[src/rtl/obstacle_gen.sv]
`default_nettype none
// ============================================================================
// Module      : obstacle_gen
// Description : Obstacle field producer for the game-logic stage. Owns ten
//               obstacle slots. Spawns obstacles at the right screen edge on
//               a fixed cadence, with size and ceiling/floor attachment taken
//               from a 16-bit LFSR. Scrolls active obstacles left while the
//               game runs, retires the ones that leave the screen, and counts
//               retirements as the score.
// Ports       : clk        - clock, rising edge
//               rst_n      - asynchronous active-low reset
//               gamemode   - 00 initial, 01 running, 10 paused, 11 ended
//               obstacle_x - slot k: [k*20 +:10] x_left, [k*20+10 +:10] x_right
//               obstacle_y - slot k: [k*18 +:9] y_top,   [k*18+9 +:9]   y_bottom
//               score      - retired obstacle count, saturating at 16'hFFFF
// Revision    : 1.0 - initial release
// ============================================================================
module obstacle_gen #(
  parameter int          SCREEN_W       = 640,
  parameter int          OBS_W          = 40,
  parameter int          SPEED          = 4,
  parameter int          SPAWN_INTERVAL = 60,
  parameter int          UPPER_BOUND    = 120,
  parameter int          LOWER_BOUND    = 360,
  parameter int          MIN_H          = 40,
  parameter int          MAX_H          = 120,
  parameter logic [15:0] LFSR_SEED      = 16'hACE1
) (
  input  logic         clk,
  input  logic         rst_n,
  input  logic [1:0]   gamemode,
  output logic [199:0] obstacle_x,
  output logic [179:0] obstacle_y,
  output logic [15:0]  score
);

  localparam int c_nslots = 10;
  localparam int c_cnt_w  = (SPAWN_INTERVAL > 1) ? $clog2(SPAWN_INTERVAL) : 1;

  localparam logic [c_cnt_w-1:0] c_cnt_last = c_cnt_w'(SPAWN_INTERVAL - 1);
  localparam logic [9:0]         c_speed    = 10'(SPEED);
  localparam logic [9:0]         c_spawn_xl = 10'(SCREEN_W);
  localparam logic [9:0]         c_spawn_xr = 10'(SCREEN_W + OBS_W - 1);
  localparam logic [8:0]         c_upper    = 9'(UPPER_BOUND);
  localparam logic [8:0]         c_lower    = 9'(LOWER_BOUND);
  localparam logic [8:0]         c_min_h    = 9'(MIN_H);
  localparam logic [8:0]         c_h_range  = 9'(MAX_H - MIN_H + 1);

  localparam logic [1:0] c_mode_init    = 2'b00;
  localparam logic [1:0] c_mode_running = 2'b01;

  // Slot registers
  logic [9:0]         r_xl [c_nslots];
  logic [9:0]         r_xr [c_nslots];
  logic [8:0]         r_yt [c_nslots];
  logic [8:0]         r_yb [c_nslots];
  logic [15:0]        r_lfsr;
  logic [c_cnt_w-1:0] r_cnt;
  logic [15:0]        r_score;

  logic [c_nslots-1:0] w_active;
  logic [c_nslots-1:0] w_retire;
  logic [c_nslots-1:0] w_spawn_sel;
  logic                w_found;
  logic [3:0]          w_ret_cnt;
  logic [16:0]         w_score_sum;
  logic                w_spawn_now;
  logic                w_lfsr_fb;
  logic [8:0]          w_h;
  logic [8:0]          w_yt_new;
  logic [8:0]          w_yb_new;

  always_comb begin
    w_active    = '0;
    w_retire    = '0;
    w_spawn_sel = '0;
    w_found     = 1'b0;
    w_ret_cnt   = '0;

    w_lfsr_fb   = r_lfsr[15] ^ r_lfsr[13] ^ r_lfsr[12] ^ r_lfsr[10];
    w_h         = c_min_h + ({2'b00, r_lfsr[6:0]} % c_h_range);
    if (r_lfsr[15]) begin
      w_yt_new = c_lower - w_h;
      w_yb_new = c_lower;
    end else begin
      w_yt_new = c_upper;
      w_yb_new = c_upper + w_h;
    end

    w_spawn_now = (r_cnt == c_cnt_last);

    // Eligibility is judged on the state at the start of the cycle, so a
    // slot retiring now is still "active" here and cannot take the spawn.
    for (int k = 0; k < c_nslots; k++) begin
      w_active[k] = (r_xl[k] != '0) || (r_xr[k] != '0) ||
                    (r_yt[k] != '0) || (r_yb[k] != '0);
      w_retire[k] = w_active[k] && (r_xr[k] < c_speed);
      if (!w_active[k] && !w_found) begin
        w_spawn_sel[k] = 1'b1;
        w_found        = 1'b1;
      end
      w_ret_cnt = w_ret_cnt + {3'b000, w_retire[k]};
    end

    w_score_sum = {1'b0, r_score} + {13'd0, w_ret_cnt};
  end

  always_ff @(posedge clk or negedge rst_n) begin
    if (!rst_n) begin
      r_lfsr  <= LFSR_SEED;
      r_cnt   <= '0;
      r_score <= '0;
      for (int k = 0; k < c_nslots; k++) begin
        r_xl[k] <= '0;
        r_xr[k] <= '0;
        r_yt[k] <= '0;
        r_yb[k] <= '0;
      end
    end else begin
      // The LFSR free-runs in every mode.
      r_lfsr <= {r_lfsr[14:0], w_lfsr_fb};

      if (gamemode == c_mode_init) begin
        r_cnt   <= '0;
        r_score <= '0;
        for (int k = 0; k < c_nslots; k++) begin
          r_xl[k] <= '0;
          r_xr[k] <= '0;
          r_yt[k] <= '0;
          r_yb[k] <= '0;
        end
      end else if (gamemode == c_mode_running) begin
        r_cnt   <= w_spawn_now ? '0 : r_cnt + 1'b1;
        r_score <= w_score_sum[16] ? 16'hFFFF : w_score_sum[15:0];
        for (int k = 0; k < c_nslots; k++) begin
          if (w_spawn_now && w_spawn_sel[k]) begin
            r_xl[k] <= c_spawn_xl;
            r_xr[k] <= c_spawn_xr;
            r_yt[k] <= w_yt_new;
            r_yb[k] <= w_yb_new;
          end else if (w_retire[k]) begin
            r_xl[k] <= '0;
            r_xr[k] <= '0;
            r_yt[k] <= '0;
            r_yb[k] <= '0;
          end else if (w_active[k]) begin
            // Left edge clamps at the screen border; right edge keeps
            // moving until it drops below SPEED and the slot retires.
            r_xl[k] <= (r_xl[k] > c_speed) ? (r_xl[k] - c_speed) : '0;
            r_xr[k] <= r_xr[k] - c_speed;
          end
        end
      end
      // Paused and ended: everything except the LFSR holds.
    end
  end

  generate
    for (genvar g = 0; g < c_nslots; g++) begin : g_pack
      assign obstacle_x[g*20 +: 10]    = r_xl[g];
      assign obstacle_x[g*20+10 +: 10] = r_xr[g];
      assign obstacle_y[g*18 +: 9]     = r_yt[g];
      assign obstacle_y[g*18+9 +: 9]   = r_yb[g];
    end
  endgenerate

  assign score = r_score;

endmodule
`default_nettype wire

[config.mk]
export PLATFORM = asap7
export DESIGN_NAME = obstacle_gen
export DESIGN_NICKNAME = d
export VERILOG_FILES = /design/src/rtl/obstacle_gen.sv
export SDC_FILE = /design/constraint.sdc
export NUM_CORES = 1
export LEC_CHECK = 0
export BUFFER_PORTS_ARGS = -buffer_cell BUFx2_ASAP7_75t_R
export CORE_MARGIN = 1
export CORE_UTILIZATION = 58
export CORNER = WC
export DETAILED_ROUTE_END_ITERATION = 8
export GPL_TIMING_DRIVEN = 0
export PLACE_DENSITY = 0.83
export SLEW_MARGIN = 20
export SYNTH_ARGS = -nofsm -noshare
export SYNTH_HDL_FRONTEND = slang
export SYNTH_SLANG_ARGS = --single-unit
[constraint.sdc]
# times in ps, capacitances in fF
create_clock -name clk -period 1210 [get_ports clk]
set_input_delay 181.5 -clock clk [delete_from_list [all_inputs] [get_ports clk]]
set_output_delay 181.5 -clock clk [all_outputs]
set_load 2 [all_outputs]
==> results of run 1 <==
[cell usage in the layout, fill, tap and decap left out, types with 59 or more instances in the layout]
master / Yosys / final
AO21x1_ASAP7_75t_R: 116 / 116
NAND2x1_ASAP7_75t_R: 67 / 66
AND3x1_ASAP7_75t_R: 102 / 98
TIEHIx1_ASAP7_75t_R: 1 / 388
BUFx2_ASAP7_75t_R: 166 / 593
AO32x1_ASAP7_75t_R: 68 / 68
AO22x1_ASAP7_75t_R: 67 / 67
INVx1_ASAP7_75t_R: 433 / 433
AND4x1_ASAP7_75t_R: 100 / 98
DFFASRHQNx1_ASAP7_75t_R: 388 / 388
AND2x2_ASAP7_75t_R: 83 / 81
OR3x1_ASAP7_75t_R: 59 / 59
OAI22x1_ASAP7_75t_R: 130 / 130
[metrics by stage]
stage                     instances  hold slack, ps
final                          3262            41.1
after global routing           3262            37.8
after CTS                      3248            41.6
after detailed placement       3175            69.5
after global placement         3167            68.3
after floorplan                2619            67.2
[cell usage after synthesis (3+ instances only)]
library cell             count  area share [%]
DFFASRHQNx1_ASAP7_75t_R    388              47
AND4x1_ASAP7_75t_R         100             3.3
AO32x1_ASAP7_75t_R          68             2.5
NAND3x1_ASAP7_75t_R          4            0.20
AND5x1_ASAP7_75t_R          37             1.4
AOI21x1_ASAP7_75t_R         23            0.86
NOR3x1_ASAP7_75t_R           6            0.31
OAI21x1_ASAP7_75t_R         51             1.9
AO21x1_ASAP7_75t_R         116             3.2
AND2x2_ASAP7_75t_R          83             2.3
OR3x1_ASAP7_75t_R           59             1.6
OA22x2_ASAP7_75t_R           3            0.14
XOR2x2_ASAP7_75t_R           5            0.26
AND2x4_ASAP7_75t_R           3            0.14
AND3x1_ASAP7_75t_R         102             2.8
BUFx6f_ASAP7_75t_R           9            0.42
OA211x2_ASAP7_75t_R         13            0.48
BUFx8_ASAP7_75t_R            3            0.17
AO22x1_ASAP7_75t_R          67             2.8
NOR2x1_ASAP7_75t_R          55             1.5
OA31x2_ASAP7_75t_R           9            0.63
AND4x2_ASAP7_75t_R          15            0.56
OR2x2_ASAP7_75t_R           26            0.73
AO221x1_ASAP7_75t_R         16            0.74
BUFx3_ASAP7_75t_R           16            0.45
OR5x1_ASAP7_75t_R            9            0.33
OA21x2_ASAP7_75t_R          58             1.9
NOR2x2_ASAP7_75t_R           3            0.14
NAND2x1_ASAP7_75t_R         67             1.9
OR4x1_ASAP7_75t_R           11            0.36
XNOR2x2_ASAP7_75t_R         22             1.1
MAJx2_ASAP7_75t_R            3            0.13
FAx1_ASAP7_75t_R             7            0.46
NAND2x2_ASAP7_75t_R          4            0.19
OAI22x1_ASAP7_75t_R        130             6.0
INVx1_ASAP7_75t_R          433             6.0
BUFx2_ASAP7_75t_R          166             3.9
[timing repair]
item / in CTS / in global routing
gates resized for setup: 9 / 7
gates cloned: 0 / 0
endpoints found under the setup margin: 14 / 14
setup buffers: 31 / 14
endpoints found under the hold margin: 0 / 0
pin swaps: 7 / 8
[cell families after synthesis]
group / share of synthesized area, %
compound gates: 21.5
simple gates: 18.3
other cells: 0.0279
xor+xnor: 1.38
buf+inv: 11.2
flops: 46.9
fa+ha+maj: 0.581
[worst min-delay path by stage]
stage                 endpoint  startpoint  slack [ps]  depth (start not counted)
2_1_floorplan       r_lfsr[10]   r_lfsr[9]          67                          1
3_5_place_dp         r_lfsr[8]   r_lfsr[7]          69                          1
6_report       obstacle_x[173]       rst_n          41                          1
3_3_place_gp        r_lfsr[10]   r_lfsr[9]          68                          1
4_1_cts        obstacle_x[173]       rst_n          42                          1
5_1_grt        obstacle_x[173]       rst_n          38                          1
[per-layer routing]
metal,GRT usage [%],part of all wire (%),vias to the layer above
M1,-,-,8858
M2,37.3,29,14038
M3,33.5,49,2938
M4,5.62,18,413
M5,4.32,4.4,8
M6,0,0.089,0
M7,0,0,-
[sequential cells by signal (all words and copies together) (netlist names)]
register / flops
obstacle_x: 170
obstacle_y: 180
r_cnt: 6
r_lfsr: 16
score: 16
[worst reg2reg max path, stage by stage, from the launching register on]
cell and delay (ps):
DFFASRHQNx1_ASAP7_75t_R 106, AND4x1_ASAP7_75t_R 74, AND3x1_ASAP7_75t_R 48, AND5x2_ASAP7_75t_R 69, OR3x1_ASAP7_75t_R 31, BUFx3_ASAP7_75t_R 36, FAx1_ASAP7_75t_R 70, INVx1_ASAP7_75t_R 30
FAx1_ASAP7_75t_R 103, FAx1_ASAP7_75t_R 117, INVx1_ASAP7_75t_R 29, FAx1_ASAP7_75t_R 47, FAx1_ASAP7_75t_R 56, INVx1_ASAP7_75t_R 33, OA31x2_ASAP7_75t_R 43, OA31x2_ASAP7_75t_R 51
NOR2x2_ASAP7_75t_R 26, AND4x1_ASAP7_75t_R 51, BUFx6f_ASAP7_75t_R 33, AO21x1_ASAP7_75t_R 26, AO32x1_ASAP7_75t_R 36, BUFx2_ASAP7_75t_R 27
[cell type report]
cell class	count	area, sq um	area share [%]
repair buffers	431	34.2	8.99
flip-flops and latches	388	147	38.6
clock inverters	7	0.889	0.234
plain buffers	199	16.3	4.27
clock buffers	35	8.44	2.22
well taps	170	4.96	1.30
multi-input cells	1190	132	34.7
tie cells	408	17.8	4.69
inverters	434	19.0	4.99
[power by group through the flow]
stage	clock network (mW)	registers [mW]	logic, mW
global route	0.231	0.337	0.586
finish	0.223	0.334	0.565
global placement	0	0.341	0.528
detailed placement	0	0.342	0.540
floorplan	0	0.332	0.424
CTS	0.222	0.333	0.556
==> metrics.txt, run 1 <==
# TYPE chip_impl_metric gauge
chip_impl_info{name="cp_cell_sequence",value="AND4x1 -> AND3x1 -> AND5x2 -> OR3x1 -> BUFx3 -> FAx1 -> INVx1 -> FAx1 -> FAx1 -> INVx1 -> FAx1 -> FAx1 -> INVx1 -> OA31x2 -> OA31x2 -> NOR2x2 -> AND4x1 -> BUFx6f -> AO21x1 -> AO32x1 -> BUFx2"} 1
chip_impl_metric{name="routed_wirelength",unit="mm"} 9.02
chip_impl_info{name="hold_class",value="in -> async"} 1
chip_impl_metric{name="m3WireLength",unit="mm"} 4.42
chip_impl_metric{name="route.detailed.wl_per_inst",unit="microns"} 2.76
chip_impl_metric{name="route.vias.total",unit=""} 26255
chip_impl_info{name="critPathCaptureType",value="flip-flop"} 1
chip_impl_metric{name="critical_path_required",unit="ps"} 1310
chip_impl_metric{name="worst_pin_slew",unit="ps"} 203
chip_impl_metric{name="leakage",unit="nW"} 4450
chip_impl_metric{name="crit_arrival",unit="ps"} 1287
chip_impl_metric{name="worstRegToRegCells",unit=""} 21
chip_impl_metric{name="post-layout-total-power",unit="mW"} 1.12
chip_impl_metric{name="final_max_slew_viol_count",unit=""} 0
chip_impl_metric{name="n_fill_cell",unit=""} 2597
chip_impl_metric{name="floorplan.initialDensity",unit="%"} 58.8
chip_impl_metric{name="coreArea",unit="sq um"} 533
chip_impl_metric{name="drt.antenna.violating_nets",unit=""} 0
chip_impl_info{name="critPathLaunchType",value="flip-flop"} 1
chip_impl_metric{name="postCtsHoldBufs",unit=""} 0
chip_impl_metric{name="worst-path-max-fanout",unit=""} 8
chip_impl_metric{name="grt_pass1_wl",unit="mm"} 13.3
chip_impl_metric{name="switching_power",unit="mW"} 0.460
chip_impl_metric{name="fp.dieArea",unit="sq um"} 638
chip_impl_metric{name="num_rows",unit=""} 85
chip_impl_info{name="critical_path_class",value="reg -> reg"} 1
chip_impl_metric{name="detailedPlace.worstSlack",unit="ps"} -85.2
chip_impl_metric{name="clock_tree.buffer_depth",unit=""} 3
chip_impl_metric{name="regToRegSetupSlack",unit="ps"} 23
chip_impl_metric{name="timing.critical_path.depth",unit=""} 21
chip_impl_metric{name="chipWidth",unit="microns"} 25.3
chip_impl_metric{name="tritoncts_sinks",unit=""} 388
chip_impl_metric{name="dpl_cell_area",unit="sq um"} 367
chip_impl_metric{name="maxCapViolations",unit=""} 0
chip_impl_metric{name="timing.fmax",unit="MHz"} 843
chip_impl_metric{name="synth_seq_cells",unit=""} 388
chip_impl_info{name="regToRegEndpoint",value="score[7]"} 1
chip_impl_metric{name="die_height",unit="microns"} 25.3
chip_impl_metric{name="post_route_cell_area",unit="sq um"} 381
chip_impl_info{name="cp_top_family",value="adder cells"} 1
chip_impl_metric{name="setup-violations-final",unit=""} 0
chip_impl_metric{name="ys_warn_count",unit=""} 1
chip_impl_metric{name="route.detailed.drc",unit=""} 0
chip_impl_metric{name="area_delta_synth_final",unit="%"} 21.4
chip_impl_metric{name="netSwitchingFraction",unit="%"} 40.9
chip_impl_metric{name="setup_ws",unit="ps"} 23.4
chip_impl_metric{name="layout-drive-gt1-share",unit="%"} 30.5
chip_impl_metric{name="post_synth.cell_area_avg",unit="sq um"} 0.142
chip_impl_metric{name="grt_overflow_total",unit=""} 0
chip_impl_metric{name="grt_start_max_net_pins",unit=""} 56
chip_impl_metric{name="number_of_optimization_iterations_in_the_first_detailed_route_pass",unit=""} 4
chip_impl_metric{name="slew_headroom",unit="%"} 36.5
chip_impl_metric{name="power_report.internal_total",unit="mW"} 0.659
chip_impl_metric{name="ys_seq_area_share",unit="%"} 46.9
chip_impl_info{name="cell_mode_on_critical_path",value="FAx1_ASAP7_75t_R"} 1
chip_impl_metric{name="final_core_utilization",unit="%"} 71.5
chip_impl_metric{name="worst_ir_drop_vdd",unit="mV"} 1.27
chip_impl_metric{name="combinationalPowerShare",unit="%"} 50.3
chip_impl_metric{name="crit_path_max_incr_delay",unit="ps"} 117
chip_impl_metric{name="syn-cell-area",unit="sq um"} 314
chip_impl_info{name="cts_tree",value="done"} 1
chip_impl_metric{name="gp_congestion",unit=""} 0.647
chip_impl_metric{name="grt_util_all_layers",unit="%"} 16.4
chip_impl_info{name="ys_dominant_reg_cell",value="DFFASRHQNx1_ASAP7_75t_R"} 1
chip_impl_metric{name="cts_htree_levels",unit=""} 1
chip_impl_metric{name="initialDrtViolationCount",unit=""} 733
chip_impl_metric{name="relative_contribution_of_sequential_cells_to_total_power",unit="%"} 29.8
chip_impl_info{name="outcome",value="finished, final reports clean"} 1
chip_impl_metric{name="synth.lib_cells_used.distinct",unit=""} 54
chip_impl_metric{name="worstPathBufferInverterCount",unit=""} 6
chip_impl_info{name="timing.critical_path.slowest_stage_cell",value="FAx1_ASAP7_75t_R"} 1
chip_impl_metric{name="ioPinCount",unit=""} 400
chip_impl_info{name="r2r_start",value="obstacle_y[51]"} 1
chip_impl_metric{name="final.setup_skew",unit="ps"} 17.5
chip_impl_metric{name="cts_made_buffers",unit=""} 23
chip_impl_metric{name="power.clock.fraction",unit="%"} 19.9
chip_impl_metric{name="vias_per_cell",unit=""} 8.05
chip_impl_metric{name="cts.clk_slew.worst_paths",unit="ps"} 28
chip_impl_metric{name="clk-insertion-delay-late",unit="ps"} 142
chip_impl_info{name="cts_root_buffer",value="BUFx8_ASAP7_75t_R"} 1
chip_impl_metric{name="detailedPlacementHpwl",unit="mm"} 6.93
chip_impl_info{name="critical_path.endpoint",value="score[7]"} 1
chip_impl_metric{name="first_global_vias",unit=""} 23078
chip_impl_metric{name="syn-instance-count",unit=""} 2213
chip_impl_metric{name="antenna-diode-count",unit=""} 0
chip_impl_info{name="critPathLaunch",value="obstacle_y[51]"} 1
chip_impl_metric{name="finalWorstPathRequiredPeriod",unit="ps"} 1187
chip_impl_metric{name="tns",unit="ps"} 0
chip_impl_metric{name="power-per-cell-area",unit="mW/mm^2"} 2950
chip_impl_metric{name="report.final.hold_viol_count",unit=""} 0
chip_impl_metric{name="synth_async_sr_flop_share",unit="%"} 100
chip_impl_metric{name="routed-wl-m4",unit="mm"} 1.58
chip_impl_metric{name="final_min_period_over_clock_period",unit="%"} 98.1
chip_impl_metric{name="io_buffer_count",unit=""} 378
chip_impl_metric{name="wl_m2",unit="mm"} 2.61
chip_impl_metric{name="layout.nets",unit=""} 3086
Power figures use the tool's default switching activity.
==> run 2, diff against run 1 <==
--- a/config.mk
+++ b/config.mk
@@ -7,11 +7,11 @@
 export LEC_CHECK = 0
 export BUFFER_PORTS_ARGS = -buffer_cell BUFx2_ASAP7_75t_R
 export CORE_MARGIN = 1
-export CORE_UTILIZATION = 58
+export CORE_UTILIZATION = 50
 export CORNER = WC
 export DETAILED_ROUTE_END_ITERATION = 8
 export GPL_TIMING_DRIVEN = 0
-export PLACE_DENSITY = 0.83
+export PLACE_DENSITY = 0.73
 export SLEW_MARGIN = 20
 export SYNTH_ARGS = -nofsm -noshare
 export SYNTH_HDL_FRONTEND = slang
==> metrics.txt, run 2 (same netlist as run 1, synthesis figures left out) <==
# TYPE chip_impl_metric gauge
chip_impl_info{name="outcome",value="finished, final reports clean"} 1
chip_impl_metric{name="grt_pass1_wl",unit="mm"} 13.5
chip_impl_metric{name="clock_tree.buffer_depth",unit=""} 3
chip_impl_metric{name="grt_start_max_net_pins",unit=""} 58
chip_impl_metric{name="worst_pin_slew",unit="ps"} 229
chip_impl_info{name="cp_cell_sequence",value="AND4x2 -> AND5x1 -> AND4x2 -> NAND2x2 -> NAND2x2 -> FAx1 -> INVx1 -> FAx1 -> FAx1 -> INVx1 -> FAx1 -> FAx1 -> INVx1 -> OA31x2 -> OA31x2 -> NOR2x2 -> AND4x1 -> BUFx6f -> AO21x1 -> AO32x1 -> BUFx2"} 1
chip_impl_info{name="critical_path_class",value="reg -> reg"} 1
chip_impl_metric{name="seqCellArea",unit="sq um"} 147
chip_impl_metric{name="worst_ir_drop_vdd",unit="mV"} 1.15
chip_impl_metric{name="fp.dieArea",unit="sq um"} 731
chip_impl_metric{name="routed_wirelength",unit="mm"} 9.29
chip_impl_metric{name="cts_htree_levels",unit=""} 1
chip_impl_metric{name="leakage",unit="nW"} 4430
chip_impl_metric{name="post_route_cell_area",unit="sq um"} 380
chip_impl_metric{name="drt.antenna.violating_nets",unit=""} 0
chip_impl_metric{name="cts.clk_slew.worst_paths",unit="ps"} 24
chip_impl_metric{name="switching_power",unit="mW"} 0.454
chip_impl_metric{name="worstPathBufferInverterCount",unit=""} 5
chip_impl_info{name="timing.critical_path.slowest_stage_cell",value="DFFASRHQNx1_ASAP7_75t_R"} 1
chip_impl_metric{name="report.final.hold_viol_count",unit=""} 0
chip_impl_metric{name="tritoncts_sinks",unit=""} 388
chip_impl_info{name="r2r_start",value="obstacle_y[17]"} 1
chip_impl_metric{name="slew_headroom",unit="%"} 28.3
chip_impl_metric{name="combinationalPowerShare",unit="%"} 50.3
chip_impl_metric{name="worst-path-max-fanout",unit=""} 10
chip_impl_metric{name="number_of_optimization_iterations_in_the_first_detailed_route_pass",unit=""} 4
chip_impl_metric{name="floorplan.initialDensity",unit="%"} 50.5
chip_impl_info{name="hold_class",value="in -> async"} 1
chip_impl_metric{name="io_buffer_count",unit=""} 378
chip_impl_metric{name="ioPinCount",unit=""} 400
chip_impl_metric{name="layout-drive-gt1-share",unit="%"} 30.3
chip_impl_metric{name="route.vias.total",unit=""} 26054
chip_impl_info{name="cp_top_family",value="adder cells"} 1
chip_impl_metric{name="power-per-cell-area",unit="mW/mm^2"} 2950
chip_impl_metric{name="setup_ws",unit="ps"} 58.9
chip_impl_metric{name="tns",unit="ps"} 0
chip_impl_metric{name="multi_input_comb_area",unit="sq um"} 132
chip_impl_metric{name="relative_contribution_of_sequential_cells_to_total_power",unit="%"} 29.8
chip_impl_metric{name="dpl_cell_area",unit="sq um"} 367
chip_impl_metric{name="crit_arrival",unit="ps"} 1249
chip_impl_metric{name="antenna-diode-count",unit=""} 0
chip_impl_metric{name="setup-violations-final",unit=""} 0
chip_impl_metric{name="power_report.internal_total",unit="mW"} 0.661
chip_impl_info{name="critPathCaptureType",value="flip-flop"} 1
chip_impl_metric{name="die_height",unit="microns"} 27.0
chip_impl_info{name="grt_setup_unrepaired",value="false"} 1
chip_impl_metric{name="initialDrtViolationCount",unit=""} 835
chip_impl_info{name="cts_root_buffer",value="BUFx8_ASAP7_75t_R"} 1
chip_impl_metric{name="chipWidth",unit="microns"} 27.0
chip_impl_metric{name="route.detailed.drc",unit=""} 0
chip_impl_info{name="critPathLaunchType",value="flip-flop"} 1
chip_impl_metric{name="gp_congestion",unit=""} 0.619
chip_impl_metric{name="netSwitchingFraction",unit="%"} 40.6
chip_impl_metric{name="postCtsHoldBufs",unit=""} 0
chip_impl_metric{name="cts_made_buffers",unit=""} 23
chip_impl_metric{name="maxCapViolations",unit=""} 0
chip_impl_metric{name="detailedPlacementHpwl",unit="mm"} 7.12
chip_impl_metric{name="area_delta_synth_final",unit="%"} 21.2
chip_impl_metric{name="clk-insertion-delay-late",unit="ps"} 140
chip_impl_metric{name="detailedPlace.worstSlack",unit="ps"} -96.5
chip_impl_info{name="critPathLaunch",value="obstacle_y[17]"} 1
chip_impl_metric{name="num_rows",unit=""} 92
chip_impl_metric{name="grt_util_all_layers",unit="%"} 14.7
chip_impl_metric{name="crit_path_max_incr_delay",unit="ps"} 100
chip_impl_metric{name="final_min_period_over_clock_period",unit="%"} 95.1
chip_impl_info{name="cell_mode_on_critical_path",value="FAx1_ASAP7_75t_R"} 1
chip_impl_metric{name="critical_path_required",unit="ps"} 1308
chip_impl_metric{name="final.setup_skew",unit="ps"} 16.9
chip_impl_metric{name="largest_register_ffs",unit=""} 180
chip_impl_metric{name="power.clock.fraction",unit="%"} 19.9
chip_impl_metric{name="n_fill_cell",unit=""} 3292
chip_impl_metric{name="first_global_vias",unit=""} 22502
chip_impl_metric{name="timing.fmax",unit="MHz"} 869
chip_impl_metric{name="finalWorstPathRequiredPeriod",unit="ps"} 1151
chip_impl_metric{name="coreArea",unit="sq um"} 621
chip_impl_info{name="cts_tree",value="done"} 1
chip_impl_metric{name="grt_overflow_total",unit=""} 0
chip_impl_metric{name="route.detailed.wl_per_inst",unit="microns"} 2.84
chip_impl_metric{name="vias_per_cell",unit=""} 7.97
chip_impl_info{name="final_common_cell",value="BUFx2_ASAP7_75t_R"} 1
chip_impl_metric{name="post-layout-total-power",unit="mW"} 1.12
chip_impl_metric{name="final_max_slew_viol_count",unit=""} 0
chip_impl_info{name="layout.cells.most_common_list",value="BUFx2_ASAP7_75t_R (589), INVx1_ASAP7_75t_R (433), DFFASRHQNx1_ASAP7_75t_R (388), TIEHIx1_ASAP7_75t_R (388), OAI22x1_ASAP7_75t_R (130)"} 1
chip_impl_metric{name="layout.nets",unit=""} 3084
## run 2: cell count changes in the layout (fill, tap and decap cells not counted), sizes merged
cell	previous run	this run
BUF	665	663
CKINVDC	1	0
INV	440	437
## run 2: worst register-to-register path, stage by stage, from the launching register on
cell	delay [ps]
DFFASRHQNx1_ASAP7_75t_R	100
AND4x2_ASAP7_75t_R	59
AND5x1_ASAP7_75t_R	75
AND4x2_ASAP7_75t_R	70
NAND2x2_ASAP7_75t_R	22
NAND2x2_ASAP7_75t_R	32
FAx1_ASAP7_75t_R	77
INVx1_ASAP7_75t_R	28
FAx1_ASAP7_75t_R	99
FAx1_ASAP7_75t_R	81
INVx1_ASAP7_75t_R	30
FAx1_ASAP7_75t_R	51
FAx1_ASAP7_75t_R	57
INVx1_ASAP7_75t_R	32
OA31x2_ASAP7_75t_R	42
OA31x2_ASAP7_75t_R	48
NOR2x2_ASAP7_75t_R	28
AND4x1_ASAP7_75t_R	54
BUFx6f_ASAP7_75t_R	36
AO21x1_ASAP7_75t_R	26
AO32x1_ASAP7_75t_R	35
BUFx2_ASAP7_75t_R	27
## run 2: per-stage QoR
stage	cells	utilization, %	hold WS, ps
global placement	3181	58.6	68.1
finish	3270	61.2	46.2
CTS	3269	61.2	43.0
floorplan	2619	-	67.2
global route	3270	61.2	38.8
detailed placement	3188	59.1	69.5
## run 2: area by class of cell
type | instances | share of cell area (%)
Buffer | 199 | 4.28
Clock buffer | 35 | 2.31
Clock inverter | 3 | 0.0806
Inverter | 434 | 5.00
Multi-Input combinational cell | 1190 | 34.7
Sequential cell | 388 | 38.7
Tap cell | 184 | 1.41
Tie cell | 408 | 4.70
Timing Repair Buffer | 429 | 8.87
## run 2: worst paths after layout
kind / cells past startpoint / end / slack, ps
worst max-delay path: 21 / score[11] / 59
worst min-delay path: 1 / obstacle_x[173] / 46
worst max register to register: 21 / score[11] / 59
worst min register to register: 1 / r_lfsr[10] / 63
max in group asynchronous: 4 / obstacle_y[98] / 879
min in group clk: 1 / r_lfsr[10] / 63
## run 2: power groups by stage
stage,clock network [mW],logic [mW],registers [mW]
floorplan,0,0.424,0.332
global placement,0,0.530,0.342
detailed placement,0,0.540,0.342
CTS,0.224,0.558,0.332
global route,0.233,0.584,0.337
finish,0.223,0.563,0.334
## run 2: timing repair
item	4_1_cts	5_1_grt
gates resized for setup	13	0
setup buffers	43	1
setup endpoints to repair	15	14
pin swaps	10	4
## run 2: layer usage
layer  global-route usage, %  wire, microns  part of all wire (%)  vias to the layer above
M1                         -              -                     -                     8848
M2                      34.7           3000                    32                    14347
M3                      30.6           4650                    50                     2512
M4                      4.00           1360                    15                      343
M5                      2.65            279                   3.0                        4
M6                         0              4                 0.043                        0
M7                         0              0                     0                        -
==> run 3, diff against run 2 <==
--- a/config.mk
+++ b/config.mk
@@ -5,13 +5,14 @@
 export SDC_FILE = /design/constraint.sdc
 export NUM_CORES = 1
 export LEC_CHECK = 0
+export ABC_AREA = 1
 export BUFFER_PORTS_ARGS = -buffer_cell BUFx2_ASAP7_75t_R
 export CORE_MARGIN = 1
 export CORE_UTILIZATION = 50
 export CORNER = WC
 export DETAILED_ROUTE_END_ITERATION = 8
 export GPL_TIMING_DRIVEN = 0
-export PLACE_DENSITY = 0.73
+export PLACE_DENSITY = 0.72
 export SLEW_MARGIN = 20
 export SYNTH_ARGS = -nofsm -noshare
 export SYNTH_HDL_FRONTEND = slang
==> metrics.txt, run 3 <==
# TYPE chip_impl_metric gauge
chip_impl_info{name="r2r_start",value="obstacle_x[89]"} 1
chip_impl_metric{name="grt_util_all_layers",unit="%"} 14.0
chip_impl_metric{name="worst_ir_drop_vdd",unit="mV"} 1.98
chip_impl_metric{name="synth_seq_cells",unit=""} 388
chip_impl_metric{name="clock_tree.buffer_depth",unit=""} 3
chip_impl_metric{name="largest_register_ffs",unit=""} 180
chip_impl_metric{name="final_max_slew_viol_count",unit=""} 0
chip_impl_metric{name="postCtsHoldBufs",unit=""} 0
chip_impl_info{name="hold_class",value="in -> async"} 1
chip_impl_metric{name="route.detailed.wl_per_inst",unit="microns"} 2.61
chip_impl_metric{name="crit_arrival",unit="ps"} 1254
chip_impl_info{name="grt_setup_unrepaired",value="false"} 1
chip_impl_info{name="timing.critical_path.slowest_stage_cell",value="DFFASRHQNx1_ASAP7_75t_R"} 1
chip_impl_info{name="final_common_cell",value="INVx1_ASAP7_75t_R"} 1
chip_impl_metric{name="num_rows",unit=""} 100
chip_impl_metric{name="setup-violations-final",unit=""} 0
chip_impl_metric{name="number_of_optimization_iterations_in_the_first_detailed_route_pass",unit=""} 4
chip_impl_metric{name="synth.lib_cells_used.distinct",unit=""} 46
chip_impl_info{name="critical_path_class",value="reg -> reg"} 1
chip_impl_metric{name="post-layout-total-power",unit="mW"} 1.33
chip_impl_metric{name="coreArea",unit="sq um"} 736
chip_impl_info{name="synth_most_common_cell",value="INVx1_ASAP7_75t_R"} 1
chip_impl_metric{name="ys_warn_count",unit=""} 1
chip_impl_info{name="cp_cell_sequence",value="NAND2x1 -> NOR2x1 -> NAND2x1 -> NOR2x1 -> NAND2x1 -> NOR2x1 -> OR2x2 -> FAx1 -> INVx1 -> FAx1 -> FAx1 -> INVx1 -> FAx1 -> FAx1 -> INVx1 -> AOI21x1 -> OAI21x1 -> NOR2x2 -> NAND2x1 -> AND2x2 -> OAI21x1 -> NAND2x1"} 1
chip_impl_metric{name="grt_pass1_wl",unit="mm"} 15.0
chip_impl_metric{name="cts_made_buffers",unit=""} 25
chip_impl_metric{name="synthDominantCellAreaShare",unit="%"} 39.4
chip_impl_metric{name="post_synth.cell_area_avg",unit="sq um"} 0.130
chip_impl_metric{name="ys_seq_area_share",unit="%"} 39.4
chip_impl_metric{name="finalWorstPathRequiredPeriod",unit="ps"} 1154
chip_impl_metric{name="power-per-cell-area",unit="mW/mm^2"} 3020
chip_impl_metric{name="timing.fmax",unit="MHz"} 867
chip_impl_metric{name="chipWidth",unit="microns"} 29.3
chip_impl_metric{name="routed-wl-m4",unit="mm"} 1.18
chip_impl_metric{name="floorplan.initialDensity",unit="%"} 50.7
chip_impl_metric{name="critical_path_required",unit="ps"} 1311
chip_impl_metric{name="routed_wirelength",unit="mm"} 10.3
chip_impl_info{name="critPathLaunchType",value="flip-flop"} 1
chip_impl_metric{name="syn-cell-area",unit="sq um"} 373
chip_impl_metric{name="final.setup_skew",unit="ps"} 23.8
chip_impl_info{name="cts_tree",value="done"} 1
chip_impl_metric{name="worst-path-max-fanout",unit=""} 5
chip_impl_metric{name="fp.dieArea",unit="sq um"} 859
chip_impl_info{name="layout.cells.most_common_list",value="INVx1_ASAP7_75t_R (501), BUFx2_ASAP7_75t_R (493), NAND2x1_ASAP7_75t_R (480)"} 1
chip_impl_metric{name="io_buffer_count",unit=""} 377
chip_impl_info{name="outcome",value="finished, final reports clean"} 1
chip_impl_metric{name="route.vias.total",unit=""} 28814
chip_impl_metric{name="antenna-diode-count",unit=""} 0
chip_impl_metric{name="first_global_vias",unit=""} 24986
chip_impl_info{name="critPathCaptureType",value="flip-flop"} 1
chip_impl_info{name="biggest_area_contributors_in_the_synthesized_netlist",value="DFFASRHQNx1_ASAP7_75t_R (39%), OAI21x1_ASAP7_75t_R (14%), NAND2x1_ASAP7_75t_R (11%), NOR2x1_ASAP7_75t_R (6.2%), INVx1_ASAP7_75t_R (5.9%)"} 1
chip_impl_metric{name="synth_async_sr_flop_share",unit="%"} 100
chip_impl_metric{name="grt_start_max_net_pins",unit=""} 58
chip_impl_metric{name="cts_htree_levels",unit=""} 1
chip_impl_metric{name="layout.nets",unit=""} 3707
chip_impl_metric{name="maxCapViolations",unit=""} 0
chip_impl_info{name="cp_top_family",value="adder cells"} 1
chip_impl_metric{name="report.final.hold_viol_count",unit=""} 0
chip_impl_metric{name="vias_per_cell",unit=""} 7.27
chip_impl_metric{name="ioPinCount",unit=""} 400
chip_impl_metric{name="slew_headroom",unit="%"} 37.3
chip_impl_metric{name="clk-insertion-delay-late",unit="ps"} 149
chip_impl_metric{name="syn-instance-count",unit=""} 2859
chip_impl_metric{name="initialDrtViolationCount",unit=""} 574
chip_impl_info{name="post_synth_most_frequent_cells",value="INVx1_ASAP7_75t_R (502), NAND2x1_ASAP7_75t_R (483), OAI21x1_ASAP7_75t_R (434), DFFASRHQNx1_ASAP7_75t_R (388), NOR2x1_ASAP7_75t_R (265)"} 1
chip_impl_metric{name="drt.antenna.violating_nets",unit=""} 0
chip_impl_metric{name="detailedPlacementHpwl",unit="mm"} 8.02
chip_impl_metric{name="cts.clk_slew.worst_paths",unit="ps"} 25
chip_impl_metric{name="grt_overflow_total",unit=""} 0
chip_impl_metric{name="layout-drive-gt1-share",unit="%"} 21.8
chip_impl_metric{name="tritoncts_sinks",unit=""} 388
chip_impl_metric{name="leakage",unit="nW"} 5100
chip_impl_metric{name="crit_path_max_incr_delay",unit="ps"} 114
chip_impl_metric{name="route.detailed.drc",unit=""} 0
chip_impl_metric{name="die_height",unit="microns"} 29.3
chip_impl_info{name="synth.largest_area_cell",value="DFFASRHQNx1_ASAP7_75t_R"} 1
chip_impl_metric{name="wl_m2",unit="mm"} 3.67
chip_impl_info{name="ys_dominant_reg_cell",value="DFFASRHQNx1_ASAP7_75t_R"} 1
chip_impl_metric{name="worstPathBufferInverterCount",unit=""} 3
chip_impl_info{name="cts_root_buffer",value="BUFx8_ASAP7_75t_R"} 1
chip_impl_metric{name="m3WireLength",unit="mm"} 5.16
chip_impl_info{name="critPathLaunch",value="obstacle_x[89]"} 1
chip_impl_metric{name="gp_congestion",unit=""} 0.602
chip_impl_metric{name="final_min_period_over_clock_period",unit="%"} 95.3
chip_impl_metric{name="worst_pin_slew",unit="ps"} 201
chip_impl_metric{name="tns",unit="ps"} 0
chip_impl_metric{name="area_delta_synth_final",unit="%"} 18.1
-- run 3: path summary, 6_finish.rpt --
kind / end / slack, ps / cells past startpoint
max: score[10] / 56 / 22
min: obstacle_x[182] / 50 / 1
max reg2reg: score[10] / 56 / 22
min reg2reg: r_lfsr[15] / 55 / 1
max in group asynchronous: obstacle_x[49] / 863 / 4
min in group clk: r_lfsr[15] / 55 / 1
-- run 3: metrics by stage --
| step | cells | util [%] | setup WS [ps] | hold slack (ps) | cell area [sq um] |
|---|---|---|---|---|---|
| after CTS | 3945 | 59.6 | 13.5 | 46.1 | 439 |
| after global placement | 3893 | 57.8 | -612 | 67.9 | 426 |
| after detailed placement | 3900 | 58.2 | 27.8 | 68.6 | 429 |
| after floorplan | 3265 | - | 175 | 67.2 | 391 |
| after global routing | 3965 | 59.8 | 5.99 | 42.8 | 440 |
| final | 3965 | 59.8 | 56.5 | 50.0 | 440 |
-- run 3: repair_timing --
action / in CTS / in global routing
gates resized for setup: 0 / 7
endpoints found under the setup margin: 0 / 11
setup buffers: 0 / 20
-- run 3: layout make-up --
class / instances / area [sq um]
flip-flops and latches: 388 / 147
plain buffers: 116 / 9.61
inverters: 524 / 23.3
well taps: 251 / 7.32
multi-input cells: 1829 / 193
clock inverters: 11 / 1.37
fillers: 4290 / 296
repair buffers: 404 / 32.0
tie cells: 408 / 17.8
clock buffers: 34 / 8.57
-- run 3: cell families (layout without fill, tap and decap cells) --
group	Yosys count	after routing	synth area share (%)
other	2	408	0.0235
xor gates and xnor gates	62	62	2.67
AOI/OAI and AO/OA	698	698	21.8
and+or+nand+nor	1061	1061	26.9
buffers and inverters	640	1089	8.82
DFF	388	388	39.4
adders and majority gates	8	8	0.418
-- run 3: report_power, final --
| group | leakage [nW] | total, mW | switching (mW) | internal [mW] |
|---|---|---|---|---|
| Combinational | 4160 | 0.765 | 0.450 | 0.310 |
| Sequential | 746 | 0.331 | 0.0571 | 0.274 |
| Clock | 202 | 0.235 | 0.115 | 0.120 |
| Total | 5100 | 1.33 | 0.622 | 0.704 |
-- run 3: worst register-to-register path: cells and delay by family, from the launching register on --
kind	cells	stage delay, ps
buffers and inverters	3	102
adders and majority gates	5	406
and+or+nand+nor	11	394
DFF	1	114
AOI/OAI and AO/OA	3	91
-- run 3: layer usage --
metal	track usage, %	share of wire (%)	vias up
M1	-	-	10244
M2	33.7	35	16243
M3	29.4	50	1995
M4	3.13	11	330
M5	2.38	3.1	2
M6	0	0	0
M7	0	0	-
